**src/rtl/id_ex_alu_feed.sv**
```systemverilog
// id_ex_alu_feed: ID/EX register with MIPS-to-ALU decode, operand select and EX/MEM, MEM/WB forwarding.
module id_ex_alu_feed #(
    parameter int N = 32,
    parameter int CNT_W = 32
) (
    input  logic             clk,
    input  logic             reset,
    input  logic             enable,
    input  logic             stall,
    input  logic             flush,
    input  logic             id_valid,
    input  logic [31:0]      instruction,
    input  logic [N-1:0]     rs_data,
    input  logic [N-1:0]     rt_data,
    input  logic             ex_mem_reg_write,
    input  logic [4:0]       ex_mem_dest,
    input  logic [N-1:0]     ex_mem_result,
    input  logic             mem_wb_reg_write,
    input  logic [4:0]       mem_wb_dest,
    input  logic [N-1:0]     mem_wb_result,
    output logic [3:0]       alu_op_code,
    output logic [N-1:0]     operand1,
    output logic [N-1:0]     operand2,
    output logic [N-1:0]     store_data,
    output logic [4:0]       dest_reg,
    output logic             reg_write,
    output logic             mem_read,
    output logic             mem_write,
    output logic             mem_to_reg,
    output logic             branch_eq,
    output logic             branch_ne,
    output logic             valid,
    output logic             illegal,
    output logic [CNT_W-1:0] retired_count
);
    localparam logic [3:0] SLL = 4'd0, SRL = 4'd1, SRA = 4'd2, ADD = 4'd3, SUB = 4'd4;
    localparam logic [3:0] AND = 4'd5, OR = 4'd6, XOR = 4'd7, NOR = 4'd8, SLT = 4'd9;
    logic [5:0] opc, funct;
    logic [4:0] rs, rt, rd;
    logic [N-1:0] shamt_ext, imm_sext, imm_zext;
    logic d_ok, d_op1_rs, d_op2_rt, d_rw, d_mr, d_mw, d_m2r, d_beq, d_bne;
    logic [3:0] d_op;
    logic [4:0] d_dest;
    logic [N-1:0] d_c1, d_c2;
    logic take, bad;
    logic op1_rs_r, op2_rt_r;
    logic [4:0] rs_idx_r, rt_idx_r;
    logic [N-1:0] rs_val_r, rt_val_r, c1_r, c2_r, fwd_rs, fwd_rt;
    assign opc = instruction[31:26];
    assign rs = instruction[25:21];
    assign rt = instruction[20:16];
    assign rd = instruction[15:11];
    assign funct = instruction[5:0];
    assign shamt_ext = {{(N-5){1'b0}}, instruction[10:6]};
    assign imm_sext = {{(N-16){instruction[15]}}, instruction[15:0]};
    assign imm_zext = {{(N-16){1'b0}}, instruction[15:0]};
    always_comb begin
        d_ok = 1'b1;
        d_op = ADD;
        d_op1_rs = 1'b1;
        d_op2_rt = 1'b1;
        d_c1 = '0;
        d_c2 = '0;
        d_dest = rt;
        d_rw = 1'b1;
        d_mr = 1'b0;
        d_mw = 1'b0;
        d_m2r = 1'b0;
        d_beq = 1'b0;
        d_bne = 1'b0;
        case (opc)
            6'h00: begin
                d_dest = rd;
                case (funct)
                    6'h00: begin d_op = SLL; d_op1_rs = 1'b0; d_c1 = shamt_ext; end
                    6'h02: begin d_op = SRL; d_op1_rs = 1'b0; d_c1 = shamt_ext; end
                    6'h03: begin d_op = SRA; d_op1_rs = 1'b0; d_c1 = shamt_ext; end
                    6'h04: d_op = SLL;
                    6'h06: d_op = SRL;
                    6'h07: d_op = SRA;
                    6'h20, 6'h21: d_op = ADD;
                    6'h22, 6'h23: d_op = SUB;
                    6'h24: d_op = AND;
                    6'h25: d_op = OR;
                    6'h26: d_op = XOR;
                    6'h27: d_op = NOR;
                    6'h2A: d_op = SLT;
                    6'h08: d_rw = 1'b0;
                    default: d_ok = 1'b0;
                endcase
            end
            6'h08, 6'h09: begin d_op2_rt = 1'b0; d_c2 = imm_sext; end
            6'h0A: begin d_op = SLT; d_op2_rt = 1'b0; d_c2 = imm_sext; end
            6'h0C: begin d_op = AND; d_op2_rt = 1'b0; d_c2 = imm_zext; end
            6'h0D: begin d_op = OR; d_op2_rt = 1'b0; d_c2 = imm_zext; end
            6'h0E: begin d_op = XOR; d_op2_rt = 1'b0; d_c2 = imm_zext; end
            6'h0F: begin d_op = SLL; d_op1_rs = 1'b0; d_c1 = N'(16); d_op2_rt = 1'b0; d_c2 = imm_zext; end
            6'h23: begin d_op2_rt = 1'b0; d_c2 = imm_sext; d_mr = 1'b1; d_m2r = 1'b1; end
            6'h2B: begin d_op2_rt = 1'b0; d_c2 = imm_sext; d_mw = 1'b1; d_rw = 1'b0; end
            6'h04: begin d_op = SUB; d_beq = 1'b1; d_rw = 1'b0; end
            6'h05: begin d_op = SUB; d_bne = 1'b1; d_rw = 1'b0; end
            default: d_ok = 1'b0;
        endcase
        d_rw = d_rw && (d_dest != 5'd0);
    end
    // An unrecognised instruction still loads a bubble, only flagged as illegal
    assign take = !flush && !stall && id_valid && d_ok;
    assign bad = !flush && !stall && id_valid && !d_ok;
    always_ff @(posedge clk or posedge reset) begin
        if (reset) begin
            valid <= 1'b0;
            illegal <= 1'b0;
            alu_op_code <= ADD;
            op1_rs_r <= 1'b0;
            op2_rt_r <= 1'b0;
            c1_r <= '0;
            c2_r <= '0;
            rs_idx_r <= '0;
            rt_idx_r <= '0;
            rs_val_r <= '0;
            rt_val_r <= '0;
            dest_reg <= '0;
            reg_write <= 1'b0;
            mem_read <= 1'b0;
            mem_write <= 1'b0;
            mem_to_reg <= 1'b0;
            branch_eq <= 1'b0;
            branch_ne <= 1'b0;
            retired_count <= '0;
        end else if (enable) begin
            valid <= take;
            illegal <= bad;
            alu_op_code <= take ? d_op : ADD;
            op1_rs_r <= take && d_op1_rs;
            op2_rt_r <= take && d_op2_rt;
            c1_r <= take ? d_c1 : '0;
            c2_r <= take ? d_c2 : '0;
            rs_idx_r <= take ? rs : '0;
            rt_idx_r <= take ? rt : '0;
            rs_val_r <= take ? rs_data : '0;
            rt_val_r <= take ? rt_data : '0;
            dest_reg <= take ? d_dest : '0;
            reg_write <= take && d_rw;
            mem_read <= take && d_mr;
            mem_write <= take && d_mw;
            mem_to_reg <= take && d_m2r;
            branch_eq <= take && d_beq;
            branch_ne <= take && d_bne;
            retired_count <= retired_count + CNT_W'(take);
        end
    end
    // Register 0 never forwards, so bubbles (indices cleared) always read zero data
    assign fwd_rs = (ex_mem_reg_write && ex_mem_dest != 5'd0 && ex_mem_dest == rs_idx_r) ? ex_mem_result :
                    (mem_wb_reg_write && mem_wb_dest != 5'd0 && mem_wb_dest == rs_idx_r) ? mem_wb_result : rs_val_r;
    assign fwd_rt = (ex_mem_reg_write && ex_mem_dest != 5'd0 && ex_mem_dest == rt_idx_r) ? ex_mem_result :
                    (mem_wb_reg_write && mem_wb_dest != 5'd0 && mem_wb_dest == rt_idx_r) ? mem_wb_result : rt_val_r;
    assign operand1 = op1_rs_r ? fwd_rs : c1_r;
    assign operand2 = op2_rt_r ? fwd_rt : c2_r;
    assign store_data = fwd_rt;
endmodule

```
**config.mk**
```make
export PLATFORM = ihp-sg13g2
export DESIGN_NAME = id_ex_alu_feed
export DESIGN_NICKNAME = d
export VERILOG_FILES = /design/src/rtl/id_ex_alu_feed.sv
export SDC_FILE = /design/constraint.sdc
export NUM_CORES = 1
export LEC_CHECK = 0
export ABC_CLOCK_PERIOD_IN_PS = 3680
export BUFFER_PORTS_ARGS = -buffer_cell sg13g2_buf_2
export CORE_ASPECT_RATIO = 0.5
export CORE_MARGIN = 25
export CORE_UTILIZATION = 40
export DETAILED_ROUTE_END_ITERATION = 12
export PLACE_DENSITY = 0.62
export SLEW_MARGIN = 20
export SYNTH_ARGS = -nofsm -noshare
export SYNTH_HDL_FRONTEND = slang
export SYNTH_SLANG_ARGS = --single-unit
```
**constraint.sdc**
```tcl
create_clock -name clk -period 3.68 [get_ports clk]
set_input_delay 0.368 -clock clk [delete_from_list [all_inputs] [get_ports clk]]
set_output_delay 0.368 -clock clk [all_outputs]
set_load 0.05 [all_outputs]
```
Word-level counts from Yosys, hierarchy flattened
Index checks and enable logic that the tools add are counted.

operators by class
  $add $sub $neg = 1
  eq/ne operators = 30
  muxes and demuxes = 31
  reduce and logical (&&, ||, !) cells = 38

operators by type and width
  operator                                             count
  2-to-1 mux 32 bit                                    10
  equality test 6 bit, second input constant           11
  one-hot mux 32 bit (2 select lines)                  1
  equality test 6 x 4 -> 1 bit, second input constant  8
  one-hot mux 4 bit (9 select lines)                   1
  adder 32 x 1 -> 32 bit                               1
  equality test 6 x 3 -> 1 bit, second input constant  5
  one-hot mux 4 bit (7 select lines)                   1
  2-to-1 mux 5 bit                                     5
  equality test 5 bit                                  4
  logical AND 1 bit                                    18
  OR reduction 16 bit                                  1
  nonzero test 5 bit                                   3
  equality test 6 x 2 -> 1 bit, second input constant  2
  logical NOT 6 bit                                    2
  OR reduction 11 bit                                  1
  one-hot mux 5 bit (2 select lines)                   1
  OR reduction 2 bit                                   5
  OR reduction 9 bit                                   1
  2-to-1 mux 1 bit                                     8
  one-hot mux 1 bit (2 select lines)                   3
  OR reduction 3 bit                                   2
  OR reduction 5 bit                                   1
  2-to-1 mux 4 bit                                     1
  2 further kinds                                      4

word-level totals
  bits in registers = 188
  bits of input ports = 178
  output and inout bits = 145
  logic and storage cells = 118

Longest topological paths before layout
Gate-level depths: netlist of the first run.

  depth after elaboration = 6
  mapped depth = 11
  mapped depth without buffers = 6

Least setup slack after synthesis of the first run
OpenSTA, ideal clock, no wires.

  path kind = input-to-output
  start point = input ex_mem_dest[4]
  end point = output operand2[10]
  data arrival time = 1.647 ns
  required time = 3.312 ns
  path slack = 1.665 ns
  cell stages on the path = 6
  path buffers = 1
  cells stage by stage = xnor2_1 > nand3_1 > nor4_2 > buf_1 > mux2_1 > mux2_1

between the ends
  longest elaborated chain between the ends = 5
  elaborated cells on any way between the ends = 6
  classes of those cells = 1 x eq/ne; 2 x mux; 3 x reduce/logical

ends and longest elaborated chain
  element                RTL line  source
  start: declaration     16        input logic [4:0] ex_mem_dest,
  nonzero test 5 bit     155       assign fwd_rt = (ex_mem_reg_write && ex_mem_dest != 5'd0 && ex_mem_dest == rt_idx_r) ? ex_mem_result :
  logical AND 1 bit      155
  logical AND 1 bit (*)  155
  2-to-1 mux 32 bit (*)  155
  via store_data[10]     24        output logic [N-1:0] store_data,
  2-to-1 mux 32 bit (*)  158       assign operand2 = op2_rt_r ? fwd_rt : c2_r;
  end: declaration       23        output logic [N-1:0] operand2,

Mark *: on every way through the listed nets, which the timed path passes. The rest lies on a longest branch.

Worst setup path after layout of the first run
  start point = register rt_idx_r[4]
  end point = output operand2[16]

between the ends
  longest elaborated chain between the ends = 5
  elaborated cells on any way between the ends = 7
  classes of those cells = 2 x eq/ne; 3 x mux; 2 x reduce/logical

ends and longest elaborated chain
  element                   RTL line  source
  start: declaration        47        logic [4:0] rs_idx_r, rt_idx_r;
  start signal: assignment  139       rt_idx_r <= take ? rt : '0;
  equality test 5 bit       156       (mem_wb_reg_write && mem_wb_dest != 5'd0 && mem_wb_dest == rt_idx_r) ? mem_wb_result : rt_val_r;
  logical AND 1 bit         156
  2-to-1 mux 32 bit         156
  2-to-1 mux 32 bit (*)     155
  2-to-1 mux 32 bit (*)     158

Mark *: on every way between the ends. The rest lies on a longest branch, timed or not.

==> results of run 1 <==
-- layout make-up --
type                       count  area [sq um]
clock buffer                  49          1500
clock inverter                14          76.2
fill                        2193         17600
inverter                      97           528
multi-input combinational    578          6820
sequential                   146          7150
timing repair buffer         426          3680
-- kinds of logic after synthesis --
kind of cell | after synthesis | share of synthesized area
flip-flops | 146 | 0.472
buffers and inverters | 172 | 0.0787
XOR/XNOR | 53 | 0.0507
AND/OR/NAND/NOR | 186 | 0.117
AO/OA/AOI/OAI | 238 | 0.161
multiplexers | 101 | 0.121
-- Yosys cell counts (all sizes together), types with 2 or more instances --
cell,count,share of area
o21ai,62,0.037
or4,2,0.0019
and2,37,0.022
nand2,36,0.017
a22oi,84,0.060
mux2,101,0.12
nor2,11,0.0053
xor2,7,0.0067
nand3b,2,0.0017
buf,75,0.044
a21oi,57,0.034
or2,2,0.0012
nand3,22,0.013
a21o,34,0.028
and4,7,0.0068
nor4,9,0.0086
xnor2,46,0.044
nand4,18,0.013
dfrbpq,146,0.47
nor2b,20,0.012
nor3,8,0.0048
inv,97,0.035
nand2b,4,0.0024
and3,7,0.0059
-- routing by layer --
layer / track usage / part of all wire / vias up
Metal1: - / - / 4042
Metal2: 0.262 / 0.59 / 3838
Metal3: 0.125 / 0.36 / 226
Metal4: 0.00531 / 0.043 / 2
Metal5: 0 / 0.000066 / -
-- path summary, 6_finish.rpt --
kind,endpoint
worst min register to register,retired_count[31]$_DFFE_PP0P_
min in group asynchronous,alu_op_code[3]$_DFFE_PP0P_
max in group asynchronous,rt_val_r[25]$_DFFE_PP0P_
worst min-delay path,rs_val_r[31]$_DFFE_PP0P_
worst max-delay path,operand2[16]
worst max register to register,retired_count[27]$_DFFE_PP0P_
-- through the flow --
step | instances | area (sq um) | power [mW]
6_report | 1310 | 19800 | 4.33
5_1_grt | 1310 | 19800 | 4.45
4_1_cts | 1310 | 19800 | 4.35
3_5_place_dp | 1247 | 18200 | 2.46
3_3_place_gp | 1247 | 18200 | 2.46
2_1_floorplan | 896 | 15200 | 2.34
-- power breakdown --
part           total [mW]  internal, mW  switching (mW)
Sequential           2.19          2.18          0.0121
Clock                1.89          1.30           0.590
Combinational       0.255         0.103           0.152
-- cells in the final DEF (no fill, tap or decap), drive strengths merged --
cell / Yosys / final
and4: 7 / 7
nor2b: 20 / 20
inv: 97 / 111
a221oi: 1 / 1
a22oi: 84 / 84
nand2: 36 / 36
and2: 37 / 37
nand3: 22 / 22
or3: 1 / 1
nand4: 18 / 18
xor2: 7 / 7
or4: 2 / 2
o21ai: 62 / 62
xnor2: 46 / 46
a21oi: 57 / 57
and3: 7 / 7
dfrbpq: 146 / 146
nor4: 9 / 9
buf: 75 / 475
a21o: 34 / 34
nor3: 8 / 8
or2: 2 / 2
nand3b: 2 / 2
nor2: 11 / 11
nand2b: 4 / 4
mux2: 101 / 101
-- critical path, cell delays in order, from the launching register on --
cell	delay, ns
dfrbpq_1	0.23
xnor2_1	0.12
and4_1	0.16
nand4_1	0.55
buf_1	0.24
buf_2	0.17
mux2_1	0.15
mux2_1	0.14
a21o_1	0.12
buf_2	0.14
==> run_results.csv, run 1 <==
group,metric,value,unit
global_route,gr-total-overflow,0,
clock_tree,cts_buffer_depth,3,
clock_tree,clkTransAtPathRegs,0.03,ns
timing,report.final.slew_viol_count,0,
global_route,grt_pass1_wl,66.3,mm
clock_tree,cts_tree,"built",
place,gp_congestion,0.567,
setup_path,path_max_fanout,7,
synthesis,syn_inst,896,
route,routedWlPerCell,34.7,microns
final_layout,syn_to_final_growth,30.3,%
timing,drv_fanout,1,
timing,slew_headroom,0.741,
synthesis,yosysWarnings,1,
synthesis,synth_seq_cells,146,
die,fp.dieH,188,microns
timing,fin_ws,0.928,ns
global_route,grt_pass1_vias,8274,
timing,hold_violations,0,
route,ant_nets,0,
die,coreArea,0.0374,sq mm
setup_path,start_kind,"flop",
worst_hold_path,hold_depth,3,
setup_path,r2r_start,"retired_count[7]$_DFFE_PP0P_",
worst_hold_path,min_path_type,"in -> reg",
setup_path,crit_required,3.31,ns
route,first_iter_violations,424,
synthesis,ys.flop_type,"dfrbpq_1",
route,firstDrtPassIters,5,
place,detailed_place_hpwl,37.8,mm
setup_path,worst_r2r_path_depth,6,
power,power.leakage,1210,nW
clock_tree,postCtsSetupBuffers,0,
outcome,violations,"max-fanout violations",
place,port-buffer-count,322,
clock_tree,cts_buffers,49,
final_layout,fin_util,0.529,
die,initial_core_util,0.406,
route,wl_metal4,1.97,mm
run,drv_cap,0,
synthesis,synth_area,0.0152,sq mm
synthesis,synth-seq-area-share,0.472,
timing,rsz0062_at_grt,"false",
outcome,status,"finished with violations",
route,metal3_length,16.5,mm
global_route,grt_antenna_before_repair,0,
place,post-place-ws,1.11,ns
route,drcViolationCount,0,
final_layout,layout-drive-gt1-share,0.289,
power,ir_worst_vdd,0.0114,V
route,vias,8108,
die,chipWidth,325,microns
clock_tree,cts_root_buffer,"buf_8",
setup_path,cp-startpoint,"rt_idx_r[4]$_DFFE_PP0P_",
timing,finClkSkew,0.00267,ns
worst_hold_path,worst_hold_startpoint,"rs_data[31]",
clock_tree,clock-sinks,146,
setup_path,cp-end-kind,"output port",
power,cellPowerDensity,219,mW/mm^2
timing,whs,0.186,ns
timing,period_share,0.748,
setup_path,arrival,2.38,ns
final_layout,reg_top3,"retired_count: 32 flops, rs_val_r: 32 flops, rt_val_r: 32 flops",
clock_tree,clock_latency,0.37,ns
route,drt-total-wl,45.4,mm
route,wl_metal2,26.9,mm
clock_tree,cts_hold_buf,0,
global_route,grt_start_max_net_pins,17,
route,via_per_inst,6.19,
die,io_pins,323,
clock_tree,h-tree-depth,5,
timing,setup-tns-final,0,ns
timing,setup_viol_count_final,0,
setup_path,r2r_slack,2.11,ns
die,die-area,0.0611,sq mm
final_layout,final_net_count,1476,
clock_tree,cts_resized,0,
timing,tightest_slew,0.650,ns
die,well_tap_count,0,
die,rows,36,
timing,fmax,363,MHz
synthesis,ys_types,32,
setup_path,critPathKind,"reg -> out",
timing,period_minus_slack,2.75,ns
final_layout,num_antenna_cells,0,
synthesis,synth.net_count,1074,
global_route,grt_use_total,0.0944,
synthesis,postSynthAreaPerCell,16.9,sq um
(Power assumes the default switching activity.)
==> run 2: changes to the inputs <==
--- a/config.mk
+++ b/config.mk
@@ -5,13 +5,14 @@
 export SDC_FILE = /design/constraint.sdc
 export NUM_CORES = 1
 export LEC_CHECK = 0
-export ABC_CLOCK_PERIOD_IN_PS = 3680
+export ABC_AREA = 1
+export ABC_CLOCK_PERIOD_IN_PS = 2400
 export BUFFER_PORTS_ARGS = -buffer_cell sg13g2_buf_2
 export CORE_ASPECT_RATIO = 0.5
 export CORE_MARGIN = 25
 export CORE_UTILIZATION = 40
 export DETAILED_ROUTE_END_ITERATION = 12
-export PLACE_DENSITY = 0.62
+export PLACE_DENSITY = 0.64
 export SLEW_MARGIN = 20
 export SYNTH_ARGS = -nofsm -noshare
 export SYNTH_HDL_FRONTEND = slang
==> constraint.sdc (replaced) <==
create_clock -name clk -period 2.4 [get_ports clk]
set_input_delay 0.24 -clock clk [delete_from_list [all_inputs] [get_ports clk]]
set_output_delay 0.24 -clock clk [all_outputs]
set_load 0.05 [all_outputs]
==> run 2 against run 1 <==
  * The flow still finishes with violations (max-fanout violations)
  * Worst setup slack got worse by 0.78 ns
  * Wire length rose by 6.2%
  * Critical path depth did not move
  * Critical endpoint is now operand1[19]
  * Via count rose by 12%
  * Clock power rose by 54%
  * Clock skew rose by 0.0045 ns
==> run_results.csv, run 2 <==
group,metric,value,unit
final_layout,final_cell_count_no_fill,1548,
final_layout,syn_to_final_growth,31.9,%
timing,tightest_slew,0.405,ns
route,vias,9098,
clock_tree,cts_tree,"built",
clock_tree,cts_buffers,49,
setup_path,r2r_end,"retired_count[20]$_DFFE_PP0P_",
route,drcViolationCount,0,
final_layout,nFillCells,2204,
final_layout,final_common_cell,"buf_2",
synthesis,yosysWarnings,1,
timing,slew_headroom,0.838,
power,ir_worst_vdd,0.0200,V
route,wl_metal4,2.33,mm
setup_path,crit_end,"operand1[19]",
global_route,grt_antenna_before_repair,0,
outcome,status,"finished with violations",
final_layout,reg_top3,"retired_count: 32 flops, rs_val_r: 32 flops, rt_val_r: 32 flops",
timing,setup_viol_count_final,0,
synthesis,synth-seq-area-share,0.467,
global_route,grt_start_max_net_pins,17,
setup_path,arrival,2.01,ns
die,coreArea,0.0376,sq mm
synthesis,synth_seq_cells,146,
worst_hold_path,hold_depth,3,
route,top_layer_used,"Metal4",
die,rows,36,
place,detailed_place_hpwl,40.6,mm
outcome,violations,"max-fanout violations",
synthesis,yosysTopAreaCell,"dfrbpq_1",
synthesis,synth.net_count,1284,
final_layout,layout_common_cells,"buf_2 (337), nand2_1 (215), o21ai_1 (195)",
route,firstDrtPassIters,6,
clock_tree,clock_latency,0.37,ns
power,power.leakage,1200,nW
setup_path,path_max_fanout,8,
timing,drv_fanout,1,
setup_path,start_kind,"flop",
setup_path,critPathKind,"reg -> out",
route,wl_metal2,27.4,mm
setup_path,crit_required,2.16,ns
clock_tree,clkTransAtPathRegs,0.03,ns
global_route,grt_pass1_vias,9035,
global_route,grt_use_total,0.0996,
timing,hold_violations,0,
die,die-area,0.0615,sq mm
synthesis,postSynthAreaPerCell,13.8,sq um
synthesis,yosysTopAreaCellShare,0.467,
final_layout,num_antenna_cells,0,
final_layout,final_net_count,1714,
worst_hold_path,min_path_type,"in -> reg",
place,place_inst,1482,
place,port-buffer-count,322,
power,cellPowerDensity,329,mW/mm^2
place,gp_congestion,0.601,
route,via_per_inst,5.88,
route,ant_nets,0,
timing,fmax,445,MHz
setup_path,cp-startpoint,"rs_idx_r[0]$_DFFE_PP0P_",
die,initial_core_util,0.407,
setup_path,worst_r2r_path_depth,9,
synthesis,synth_area_leaders,"dfrbpq_1 (47%), o21ai_1 (12%), nand2_1 (10%), inv_1 (6.2%), a21oi_1 (5.3%)",
clock_tree,cts_root_buffer,"buf_8",
die,well_tap_count,0,
global_route,gr-total-overflow,0,
clock_tree,cts_buffer_depth,3,
synthesis,synth_area,0.0153,sq mm
synthesis,yosysMostFrequentCell,"nand2_1",
timing,period_share,0.937,
setup_path,r2r_start,"retired_count[2]$_DFFE_PP0P_",
die,chipWidth,327,microns
global_route,grt_pass1_wl,70.0,mm
route,drt-total-wl,48.3,mm
synthesis,syn_inst,1106,
final_layout,layout-drive-gt1-share,0.271,
synthesis,synth_common_cells,"nand2_1 (215), o21ai_1 (195), inv_1 (174)",
setup_path,r2r_slack,0.62,ns
clock_tree,h-tree-depth,5,
timing,finClkSkew,0.00713,ns
route,first_iter_violations,631,
route,metal3_length,18.5,mm
die,io_pins,323,
run,drv_cap,0,
setup_path,cp-end-kind,"output port",
die,fp.dieH,188,microns
timing,setup-tns-final,0,ns
timing,report.final.slew_viol_count,0,
clock_tree,clock-sinks,146,
synthesis,ys.flop_type,"dfrbpq_1",
synthesis,ys_types,33,
timing,period_minus_slack,2.25,ns
route,routedWlPerCell,31.2,microns
## run 2: layout make-up
cell class                 count  area (sq um)  area share
timing repair buffer         446          3880       0.192
clock buffer                  49          1500      0.0745
inverter                     176           971      0.0481
multi-input combinational    717          6600       0.327
clock inverter                14          76.2     0.00378
sequential                   146          7150       0.354
## run 2: metal layers
metal   track usage  vias up
Metal1            -     4597
Metal2        0.269     4191
Metal3        0.139      310
Metal4      0.00530        0
Metal5            0        -
## run 2: cells by family after synthesis
logic type	share of synthesized area
multiplexers	0.00830
XOR/XNOR	0.0322
AO/OA/AOI/OAI	0.212
AND/OR/NAND/NOR	0.178
buffers and inverters	0.101
flip-flops	0.467
## run 2: per-stage QoR
stage	setup slack (ns)	cell area (sq um)	utilization	total power, mW	hold WS, ns
2_1_floorplan	0.505	15300	-	3.54	0.268
3_3_place_gp	0.397	18600	0.494	3.74	0.269
3_5_place_dp	0.386	18600	0.494	3.74	0.277
4_1_cts	0.0936	20100	0.536	6.64	0.00160
5_1_grt	-0.0274	20200	0.537	6.80	0.000825
6_report	0.151	20200	0.537	6.64	0.0338
## run 2: repair_timing
item / CTS / global route
gates resized for setup: 0 / 5
endpoints found under the setup margin: 0 / 11
setup buffers: 0 / 2
hold buffers: 0 / 1
hold endpoints to repair: 0 / 1
## run 2: worst max-delay path, cell delays in order (launching register included)
cell and delay (ns):
dfrbpq_1 0.21, xnor2_1 0.11, nand2_1 0.08, nor4_1 0.13, nand2_1 0.33, buf_1 0.24
buf_1 0.17, o21ai_1 0.14, a21oi_1 0.06, buf_2 0.16
## run 2: worst min-delay path by stage
stage	to	start	slack [ns]
2_1_floorplan	c2_r[6]$_DFFE_PP0P_	c2_r[6]$_DFFE_PP0P_	0.27
3_3_place_gp	retired_count[31]$_DFFE_PP0P_	retired_count[31]$_DFFE_PP0P_	0.27
3_5_place_dp	retired_count[31]$_DFFE_PP0P_	retired_count[31]$_DFFE_PP0P_	0.28
4_1_cts	rt_val_r[23]$_DFFE_PP0P_	rt_data[23]	0.002
5_1_grt	rt_val_r[16]$_DFFE_PP0P_	rt_data[16]	0.0008
6_report	rt_val_r[23]$_DFFE_PP0P_	rt_data[23]	0.03
## run 2: power breakdown
| part | switching [mW] | total [mW] | internal [mW] |
|---|---|---|---|
| logic | 0.250 | 0.397 | 0.147 |
| registers | 0.0144 | 3.32 | 3.31 |
| clock network | 0.922 | 2.92 | 1.99 |
